[src/rtl/ps2_scancode_decoder.sv]
// PS/2 scancode decoder: folds E0/F0/E1 prefix sequences into key events
// and queues them in a small show-ahead FIFO.
package ps2_pkg;
    typedef struct packed {
        logic timeout;
        logic frame_err;
        logic parity_err;
    } flags_t;
endpackage

module ps2_scancode_decoder #(
    parameter int unsigned FIFO_DEPTH = 4
) (
    input  logic            clk,
    input  logic            rst_n,
    input  logic            rx_valid,
    input  logic [7:0]      rx_data,
    input  ps2_pkg::flags_t rx_flags,
    output logic            ev_valid,
    input  logic            ev_ready,
    output logic [7:0]      ev_code,
    output logic            ev_ext,
    output logic            ev_brk,
    output logic            ev_pause,
    output logic            bat_ok,
    output logic            err,
    output logic            ovf
);

    localparam int unsigned PW = $clog2(FIFO_DEPTH);
    localparam logic [PW:0] FULL_CNT = (PW + 1)'(FIFO_DEPTH);

    typedef enum logic [2:0] {IDLE, EXT, BRK, EXT_BRK, PAUSE} state_t;

    typedef struct packed {
        logic       pause;
        logic       brk;
        logic       ext;
        logic [7:0] code;
    } ev_t;

    state_t state, state_n;
    logic [2:0] skip, skip_n;

    logic [$bits(ps2_pkg::flags_t)-1:0] flags_vec;
    logic rx_bad, rx_ok, is_prefix, restart, from_idle;
    logic push, err_set, bat_set;
    ev_t  push_ev, head;

    assign flags_vec = rx_flags;
    assign rx_bad    = rx_valid & (|flags_vec);
    assign rx_ok     = rx_valid & ~(|flags_vec);
    assign is_prefix = (rx_data == 8'hE0) || (rx_data == 8'hF0) || (rx_data == 8'hE1);
    // A prefix that cannot extend the pending sequence aborts it and starts afresh
    assign restart   = rx_ok && is_prefix && (state inside {EXT, BRK, EXT_BRK})
                       && !(state == EXT && rx_data == 8'hF0);
    assign from_idle = (state == IDLE) || restart;

    always_ff @(posedge clk or negedge rst_n) begin
        if (!rst_n) begin
            state <= IDLE;
            skip  <= '0;
        end else begin
            state <= state_n;
            skip  <= skip_n;
        end
    end

    always_comb begin
        state_n = state;
        skip_n  = skip;
        if (rx_bad) begin
            state_n = IDLE;
            skip_n  = '0;
        end else if (rx_ok) begin
            if (state == PAUSE) begin
                skip_n = skip - 3'd1;
                if (skip == 3'd1) state_n = IDLE;
            end else if (from_idle) begin
                unique case (rx_data)
                    8'hE0:   state_n = EXT;
                    8'hF0:   state_n = BRK;
                    8'hE1: begin
                        state_n = PAUSE;
                        skip_n  = 3'd7;
                    end
                    default: state_n = IDLE;
                endcase
            end else if (state == EXT && rx_data == 8'hF0) begin
                state_n = EXT_BRK;
            end else begin
                state_n = IDLE;
            end
        end
    end

    always_comb begin
        push    = 1'b0;
        push_ev = '0;
        err_set = 1'b0;
        bat_set = 1'b0;
        if (rx_bad) begin
            err_set = 1'b1;
        end else if (rx_ok) begin
            if (state == PAUSE) begin
                if (skip == 3'd1) begin
                    push    = 1'b1;
                    push_ev = '{pause: 1'b1, brk: 1'b0, ext: 1'b0, code: 8'h77};
                end
            end else begin
                err_set = restart;
                if (from_idle) begin
                    unique case (rx_data)
                        8'hE0, 8'hF0, 8'hE1, 8'hFA, 8'hFE, 8'hEE: ;
                        8'hAA:               bat_set = 1'b1;
                        8'hFC, 8'h00, 8'hFF: err_set = 1'b1;
                        default: begin
                            push    = 1'b1;
                            push_ev = '{pause: 1'b0, brk: 1'b0, ext: 1'b0, code: rx_data};
                        end
                    endcase
                end else if (!(state == EXT && rx_data == 8'hF0)) begin
                    push    = 1'b1;
                    push_ev = '{pause: 1'b0,
                                brk:   (state == BRK) || (state == EXT_BRK),
                                ext:   (state == EXT) || (state == EXT_BRK),
                                code:  rx_data};
                end
            end
        end
    end

    ev_t mem [FIFO_DEPTH];
    logic [PW-1:0] rd_ptr, wr_ptr;
    logic [PW:0]   count;
    logic          full, pop, do_push;

    assign full    = (count == FULL_CNT);
    assign pop     = ev_valid & ev_ready;
    assign do_push = push & (~full | pop);

    always_ff @(posedge clk or negedge rst_n) begin
        if (!rst_n) begin
            rd_ptr <= '0;
            wr_ptr <= '0;
            count  <= '0;
            ovf    <= 1'b0;
            err    <= 1'b0;
            bat_ok <= 1'b0;
        end else begin
            err    <= err_set;
            bat_ok <= bat_set;
            if (push && full && !pop) ovf <= 1'b1;
            if (do_push) wr_ptr <= wr_ptr + PW'(1);
            if (pop)     rd_ptr <= rd_ptr + PW'(1);
            unique case ({do_push, pop})
                2'b10:   count <= count + (PW + 1)'(1);
                2'b01:   count <= count - (PW + 1)'(1);
                default: count <= count;
            endcase
        end
    end

    always_ff @(posedge clk) begin
        if (do_push) mem[wr_ptr] <= push_ev;
    end

    assign ev_valid = (count != '0);
    assign head     = ev_valid ? mem[rd_ptr] : '0;
    assign ev_code  = head.code;
    assign ev_ext   = head.ext;
    assign ev_brk   = head.brk;
    assign ev_pause = head.pause;

endmodule
[config.mk]
export PLATFORM = asap7
export DESIGN_NAME = ps2_scancode_decoder
export DESIGN_NICKNAME = d
export VERILOG_FILES = /design/src/rtl/ps2_scancode_decoder.sv
export SDC_FILE = /design/constraint.sdc
export NUM_CORES = 1
export LEC_CHECK = 0
export ABC_AREA = 1
export BUFFER_PORTS_ARGS = -buffer_cell BUFx2_ASAP7_75t_R
export CORE_MARGIN = 1
export CORE_UTILIZATION = 56
export CORNER = BC
export CTS_BUF_LIST = BUFx4_ASAP7_75t_R BUFx8_ASAP7_75t_R
export CTS_CLUSTER_DIAMETER = 15
export DETAILED_ROUTE_END_ITERATION = 10
export GPL_TIMING_DRIVEN = 0
export HOLD_SLACK_MARGIN = 5.0
export PLACE_DENSITY = 0.82
export SLEW_MARGIN = 40
export SYNTH_ARGS = -nofsm -noshare
export SYNTH_HDL_FRONTEND = slang
export SYNTH_SLANG_ARGS = --single-unit
[constraint.sdc]
# times in ps, capacitances in fF
create_clock -name clk -period 270 [get_ports clk]
set_input_delay 54 -clock clk [delete_from_list [all_inputs] [get_ports clk]]
set_output_delay 54 -clock clk [all_outputs]
set_load 2 [all_outputs]
Word level (Yosys, flattened, before mapping):

Memory sizes are Yosys's and may differ from the RTL's.
Cells that the tools add are included.

* memories: 1
* bits in latches: 0
* output and inout port bits: 15
* flip-flop bits (word level): 16
* bits in read-only memories: 0
* RAM bits: 44

Memory list
* mem: depth 4, width 11, rd ports 1, clocked after memory_dff 0, write ports 1, line 133 `ev_t mem [FIFO_DEPTH];`

* muxes and demuxes: 40
* bitwise operators: 7
* reduce and logical (&&, ||, !) cells: 26
* $mul: 0
* divide/modulo/power cells: 0
* shifts and indexed selects: 0
* add/subtract/negate cells: 5
* magnitude comparators: 0
* equality and inequality tests: 18

Operators with widths (count)
* 8-bit equality test (second input constant): 9
* 11-bit 2-to-1 mux: 6
* 3-bit 2-to-1 mux: 10
* 1-bit 2-to-1 mux: 19
* 3-bit nonzero test: 4
* 10-bit 2-to-1 mux: 1
* 10-bit OR reduction: 1
* 3-bit one-hot mux with 3 select lines: 1
* 8-bit logical NOT: 1
* 8-bit 2-to-1 mux: 1
* 3-bit by 1-bit equality test with 1-bit output (second input constant): 2
* 3-bit by 2-bit equality test with 1-bit output (second input constant): 2
* 3-bit equality test (second input constant): 2
* 1-bit logical AND: 6
* 3-bit one-hot mux with 2 select lines: 1
* 3-bit OR reduction: 2
* 3-bit by 1-bit subtractor with 3-bit output (second input constant): 2
* 1-bit logical OR: 5
* 2-bit by 1-bit adder with 2-bit output (second input constant): 2
* 1-bit bitwise AND: 4
* 2-bit nonzero test: 2
* 3-bit by 1-bit adder with 3-bit output (second input constant): 1
* 3-bit logical NOT: 1
* 3-bit by 2-bit inequality test with 1-bit output (second input constant): 1
* 8 further kinds: 10

Depth between registers and ports, before layout:

Gate-level depths: netlist of run 1.

* depth after elaboration: 14
* gate-level depth with buffers: 15
* depth with buffers taken out: 14

Least setup slack after synthesis of run 1:

Ideal clock, no wire load.

* path kind: input-to-reg
* start: in rx_data[0]
* end: mem mem[3][9] (netlist bit)
* setup time: 15.1 ps
* path buffers: 2
* data arrival time: 272.8 ps
* slack: -17.8 ps
* stages on the path: 13
* path through: BUFx4f > NOR2x2 > NAND2x2 > INVx2 > NAND2x1 > OAI21x1 > OAI21x1 > AOI21x1 > OAI21x1 > NOR2x2 > NAND2x2 > BUFx6f > OA21x2

* longest elaborated chain between the ends: 14

Ends and longest elaborated chain
* from (decl): line 17 `input logic [7:0] rx_data,`
* 8-bit equality test (on tied branches): line 53, 113, 56
* 1-bit logical OR (2 in a row): line 53 `assign is_prefix = (rx_data == 8'hE0) || (rx_data == 8'hF0) || (rx_data == 8'hE1);`
* 1-bit logical AND (2 in a row): line 55 `assign restart = rx_ok && is_prefix && (state inside {EXT, BRK, EXT_BRK})`
* 1-bit logical AND: line 56 `&& !(state == EXT && rx_data == 8'hF0);`
* 1-bit logical OR: line 57 `assign from_idle = (state == IDLE) || restart;`
* 1-bit 2-to-1 mux: line 112 `if (from_idle) begin`
* 1-bit 2-to-1 mux: line 105 `if (state == PAUSE) begin`
* 1-bit 2-to-1 mux: line 104 `end else if (rx_ok) begin`
* 1-bit 2-to-1 mux: line 102 `if (rx_bad) begin`
* 1-bit bitwise AND: line 140 `assign do_push = push & (~full | pop);`
* 1-bit 2-to-1 mux: line 165 `if (do_push) mem[wr_ptr] <= push_ev;`
* 1-bit 2-to-1 mux (implied by the code): line 165
* to (decl): line 133

Several ways; a longest one is shown, not always the timed one.

Worst setup path in the final report of run 1:

* start: reg state[1]
* end: reg wr_ptr[1]

* longest elaborated chain between the ends: 10

Ends and longest elaborated chain
* from (decl): line 42 `state_t state, state_n;`
* from (signal assigned): line 64 `state <= state_n;`
* 3-bit by 1-bit equality test with 1-bit output / 3-bit by 2-bit equality test with 1-bit output (equally long branches): line 55, 56, 122
* 3-bit nonzero test / 1-bit logical AND (equally long branches): line 55, 56, 122
* 1-bit logical AND / 1-bit logical NOT (equally long branches)
* 1-bit logical AND: line 56
* 1-bit logical OR: line 57
* 1-bit 2-to-1 mux: line 112
* 1-bit 2-to-1 mux *: line 105
* 1-bit 2-to-1 mux *: line 104
* 1-bit 2-to-1 mux *: line 102
* 1-bit bitwise AND *: line 140
* to (signal assigned): line 154 `if (do_push) wr_ptr <= wr_ptr + PW'(1);`
* to (decl): line 134 `logic [PW-1:0] rd_ptr, wr_ptr;`

Mark *: on every way between the ends. The rest lies on a longest branch, timed or not.
A chain may end at the register's enable or synchronous reset.

==> results.md, run 1 <==
- Status: complete, no violations
- Core Rows: 35
- MaxCap Viol Count: 0
- Ports: 30
- Post-synth top area share: 24.9%
- M4 WL post-DR: between 80 and 90 um
- Max-slew violation count: 0
- Max-slew headroom: about 75%
- Leakage: approximately 34 nW
- RSZ-0062 raised after global routing: no
- Synth warn: 1
- Tcrit/Tclk final: 97.4%
- Top sig layer: M5
- Hold/Removal Path Class: in2async
- PwrDens: between 30,000 and 40,000 mW/mm^2
- Core ar.: roughly 90 sq um
- Worst-skew pair later-pin latency: 46 ps
- Hold Vio Cnt, Final: 0
- Root buffer cell: BUFx4
- Yosys reg bits: 60
- Most used flip-flop cell after synthesis: DFFHQNx1
- First-pass GRT wire length: 1640 um
- Post-synthesis sequential area ratio: a little over a third
- GR Overflow Total: 0
- Register area: 18.9 sq um
- Peak Freq: 3800 MHz
- Data arrival, critical path: 296 ps
- Endpoint kind of the worst setup timing path: flop
- Synth unique cells: 29
- DP Area: 56.6 sq um
- Final nets: 488
- GR Util All Layers: under 10%
- Tmin final: ~260 ps
- Initial Util: 57.1%
- Synth top cells by count: AO21x1, OAI21x1, DFFHQNx1
- CP Class: reg2reg
- Reg clk slew, reported paths: about 16 ps
- Setup-failing EPs final: 0
- Post-DRT Antenna Nets: 0
- H-tree depth: 3
- Residual DRC count: 0
- Placer Congestion: 0.566
- Fill cell count: 454
- Worst-Margin Slew: 80.8 ps
- CTS Hold Bufs: 0
- M3 wire length: 522 um
- Startpoint types: flop
- N_diodes: 0
- Routed wire length: between 900 and 1000 um
- Worst Skew: 2.62 ps
- Maximum number of pins on one net before global-route repair: 17
- Mapped Cells: 404
- Pre-Repair DR Iteration Count: 3
- Area grow syn2layout: 16.3%
- Width of the die: 11.6 um
- Highest net fanout along the worst path: 10
- I/O Buffers: 26
- Mean Syn Cell Area: 0.128 sq um
- TritonCTS clock tree: done
- Top cell type by total area after synthesis: DFFHQNx1
- Peak supply drop: approximately 11,000 uV
- Via density per instance: 6.77
- Post-layout util: 66.4%
- Non-Filler Instances: between 500 and 600
- Synth top area cells: DFFHQNx1, AO21x1, DFFASRHQNx1
- Share of layout cells above drive strength 1: 25.9%
- Vias: 3,710
- Starting DRT DRC Count: 54
- Setup WS post-layout: between 7 and 8 ps
- Die height: 11.6 um
- Placement Setup Slack: -60.4 ps
- Mapped cell area: 51.6 sq um
- Finished Cell Area: 60.0 sq um
- Clock sinks: 60
- Area of the multi-input gates: roughly 29 sq um
- Routed length per instance: between 1.5 and 2 um
- HPWL Detailed: 754 um
- Cells after DPL: 515
- Number of global-route vias before repair: 3,646
- M2 WL: 357 um
- Die footprint: 135 sq um
- Req. time, crit path: 303 ps
- Clock buffer depth: 2
- Most frequent cell after synthesis: AO21x1
- Pwr Total: around 1.9 mW
- Post-synthesis async set-or-reset flop share: between 20% and 30%
- CTS Buf Count: 9
sequential cells by signal, indices dropped and copies added (netlist names):
name,flops
mem,44
count,3
skip,3
state,3
rd_ptr,2
wr_ptr,2
bat_ok,1
err,1
ovf,1
critical path, cell delays in order, from the launching register on:
cell and delay (ps):
DFFASRHQNx1 59, AND3x1 21, BUFx3 18, NOR2x2 12, AND2x4 17, INVx1 8
AOI21x1 10, OAI21x1 26, NOR2x2 23, BUFx4f 24, XOR2x2 25
per-stage QoR:
step                hold WS [ps]  TNS (ps)
detailed placement          42.7     -1955
CTS                         13.6         0
global placement            42.4     -1807
finish                      12.2         0
global route                12.4         0
floorplan                   37.1      -215
cell families (layout without fill, tap and decap cells):
kind of cell,Yosys count,after routing,share of synthesized area (%)
XOR/XNOR,10,10,3.11
flip-flops,60,60,36.6
AND/OR/NAND/NOR,100,100,19.5
AO/OA/AOI/OAI,171,171,33.7
buffers and inverters,62,121,6.98
other,1,16,0.0847
layer usage:
metal | vias up | global-route usage, %
M7 | - | 0
M6 | 0 | 0
M5 | 0 | 2.54
M4 | 30 | 2.13
M3 | 189 | 20.0
M2 | 2013 | 19.8
M1 | 1478 | -
layout make-up:
cell class | count | share of cell area, %
multi-input combinational | 281 | 48.9
sequential | 60 | 31.5
timing repair buffer | 43 | 5.81
inverter | 44 | 3.40
tap | 70 | 3.40
buffer | 18 | 3.33
clock buffer | 11 | 1.99
tie | 16 | 1.17
clock inverter | 5 | 0.559
path summary, 6_finish.rpt:
path | from | endpoint | slack, ps | depth (start not counted)
min | rst_n | rd_ptr[1]$_DFFE_PN0P_ | 12 | 1
max in group asynchronous | rst_n | state[0]$_DFFE_PN0P_ | 243 | 1
max reg2reg | state[1]$_DFFE_PN0P_ | wr_ptr[1]$_DFFE_PN0P_ | 7 | 10
max | state[1]$_DFFE_PN0P_ | wr_ptr[1]$_DFFE_PN0P_ | 7 | 10
min in group clk | rx_valid | err$_DFF_PN0_ | 26 | 2
min reg2reg | mem[1][4]$_DFFE_PP_ | mem[1][4]$_DFFE_PP_ | 43 | 2
power by group:
group	total, mW	switching, mW	internal (mW)
Sequential	0.702	0.109	0.593
Clock	0.242	0.130	0.112
Combinational	0.910	0.452	0.459
cells in the final DEF (no fill, tap or decap), types with 12 or more instances in the layout:
master       instances
AO21x1              85
AOI21x1             22
BUFx2               36
BUFx3               17
DFFASRHQNx1         16
DFFHQNx1            44
INVx1               38
NAND2x1             35
NOR2x1              23
OA21x2              12
OAI21x1             47
TIEHIx1             16
repair_timing:
item                                    in CTS  in global routing
cloned                                       0                  1
pin swaps                                    7                  4
setup buffers                               11                  5
gates resized for setup                      5                  2
endpoints found under the setup margin      44                 48
(Power assumes the default switching activity.)
==> inputs of run 2 (changes only) <==
Settings changed: PLACE_DENSITY 0.82 to 0.79.
Clock period 270 ps to 284 ps, I/O delays scaled along.
==> run 2 against run 1 <==
Net effect: worst setup slack better by 5.9 ps; hold slack gained 3.3 ps; clock power shrank 8%; sequential share of layout area is 0.23 points higher; via count shrank 1.6%; clock skew is 0.28 ps higher; final area fell by 0.73%; wire length decreased by 3.4%; largest power group unchanged.
==> results.md, run 2 (synthesis gave the netlist of run 1 again) <==
- Status: complete, no violations
- Max-slew violation count: 0
- Endpoint kind of the worst setup timing path: flop
- Reg2reg end: wr_ptr[1]$_DFFE_PN0P_
- Cells after DPL: about 520
- Non-Filler Instances: 547
- Clock buffer depth: 2
- Placement Setup Slack: -47.5 ps
- Post-DRT Antenna Nets: 0
- Data arrival, critical path: 303 ps
- N_diodes: 0
- CP Class: reg2reg
- Peak Freq: 3690 MHz
- Startpoint types: flop
- Worst Skew: slightly below 3 ps
- Routed wire length: 954 um
- GR Overflow Total: 0
- Peak supply drop: between 8000 and 9000 uV
- Req. time, crit path: 316 ps
- Worst Reg-to-Reg Cells: 11
- Finished Cell Area: 59.6 sq um
- Tmin final: 271 ps
- Pre-Repair DR Iteration Count: 2
- CTS Hold Bufs: 0
- Setup-failing EPs final: 0
- Reg clk slew, reported paths: 16 ps
- Worst-skew pair later-pin latency: roughly 46 ps
- Worst-Margin Slew: 81.8 ps
- Area grow syn2layout: 15.4%
- M2 WL: 358 um
- Routed length per instance: between 1.5 and 2 um
- Pwr Total: 1.75 mW
- Core Rows: 35
- H-tree depth: 3
- Maximum number of pins on one net before global-route repair: 17
- Highest net fanout along the worst path: 10
- MaxCap Viol Count: 0
- Starting DRT DRC Count: 70
- Root buffer cell: BUFx4
- Hold Vio Cnt, Final: 0
- Residual DRC count: 0
- Core ar.: 90.3 sq um
- Width of the die: 11.6 um
- Flop-to-flop setup slack: 13 ps
- Final nets: 487
- CTS Buf Count: 9
- Share of layout cells above drive strength 1: roughly a quarter
- Commonest cells after routing, fill and taps aside: AO21x1, OAI21x1, DFFHQNx1
- Number of global-route vias before repair: 3,402
- Ports: 30
- M3 wire length: 480 um
- I/O Buffers: 26
- Tcrit/Tclk final: between 90% and 100%
- CP Launch Point: state[2]$_DFFE_PN0P_
- Reg2reg start: state[2]$_DFFE_PN0P_
- HPWL Detailed: 724 um
- Vias: approximately 3,700
- Via density per instance: 6.67
- Placer Congestion: about 0.57
- Max-slew headroom: between 70% and 80%
- Leakage: 33.4 nW
- M4 WL post-DR: 92 um
- First-pass GRT wire length: about 1600 um
- Setup WS post-layout: 13.0 ps
- Hold/Removal Path Class: in2async
- Largest reg by FF count: mem
- TritonCTS clock tree: done
- Die footprint: about 130 sq um
- Clock sinks: 60
- PwrDens: 29,400 mW/mm^2
- GR Util All Layers: 8.91%
- Initial Util: 57.1%
- DP Area: 56.5 sq um
- Most common cell after layout, fill and taps aside: AO21x1
- RSZ-0062 raised after global routing: no
- Die height: roughly 12 um
- Crit path to: wr_ptr[1]$_DFFE_PN0P_
- Max reg flops: 44
==> run 2: changes by cell type in the layout (fill, tap and decap cells not counted) <==
cell	previous run	this run
BUFx4f	1	0
BUFx6f	5	3
INVx3	5	4
BUFx4	10	11
INVx4	0	1
NAND3x1	6	7
BUFx3	17	18
BUFx2	36	37
BUFx8	1	0
NAND3x2	1	0
==> run 2: final cells by class <==
class,instances,area (sq um)
Fill cell,494,30.7
Clock buffer,11,1.12
Tie cell,16,0.700
Multi-Input combinational cell,281,29.2
Timing Repair Buffer,42,3.35
Tap cell,70,2.04
Buffer,18,1.88
Clock inverter,5,0.350
Sequential cell,60,18.9
Inverter,44,2.04
==> run 2: how the worst min path moves through the flow <==
stage,cells past startpoint,from,endpoint
floorplan,0,rst_n,bat_ok$_DFF_PN0_
global placement,2,mem[2][3]$_DFFE_PP_,mem[2][3]$_DFFE_PP_
detailed placement,2,mem[2][3]$_DFFE_PP_,mem[2][3]$_DFFE_PP_
CTS,1,rst_n,count[2]$_DFFE_PN0P_
global route,1,rst_n,count[1]$_DFFE_PN0P_
finish,1,rst_n,count[2]$_DFFE_PN0P_
==> run 2: per-layer routing <==
metal / part of all wire (%) / track usage [%] / vias up
M4: 9.6 / 2.34 / 27
M3: 50 / 18.0 / 208
M1: - / - / 1477
M2: 38 / 20.7 / 1938
M5: 2.4 / 2.42 / 0
M7: 0 / 0 / -
M6: 0 / 0 / 0
==> run 2: worst max-delay path, stage by stage (launching register included) <==
cell	delay [ps]
DFFASRHQNx1	50
INVx2	12
AND3x1	19
BUFx3	18
NOR2x2	15
AND2x4	19
INVx1	8
AOI21x1	10
OAI21x1	25
NOR2x2	24
BUFx3	26
XOR2x2	26
==> run 2: timing repair <==
action	CTS	global route
resized for setup	2	1
endpoints found under the setup margin	38	38
cloned	0	0
setup buffers	5	11
pin swaps	5	5
==> run 2: power breakdown <==
| part | switching, mW | internal (mW) |
|---|---|---|
| registers | 0.104 | 0.564 |
| clock network | 0.123 | 0.0998 |
| logic | 0.426 | 0.432 |
==> run 2: metrics by stage <==
stage / TNS, ps / utilization, % / hold slack, ps
finish: 0 / 66.0 / 15.5
detailed placement: -1447 / 62.6 / 42.6
global route: 0 / 66.0 / 14.6
CTS: 0 / 64.8 / 16.2
floorplan: -18.8 / - / 39.9
global placement: -1388 / 62.6 / 42.3
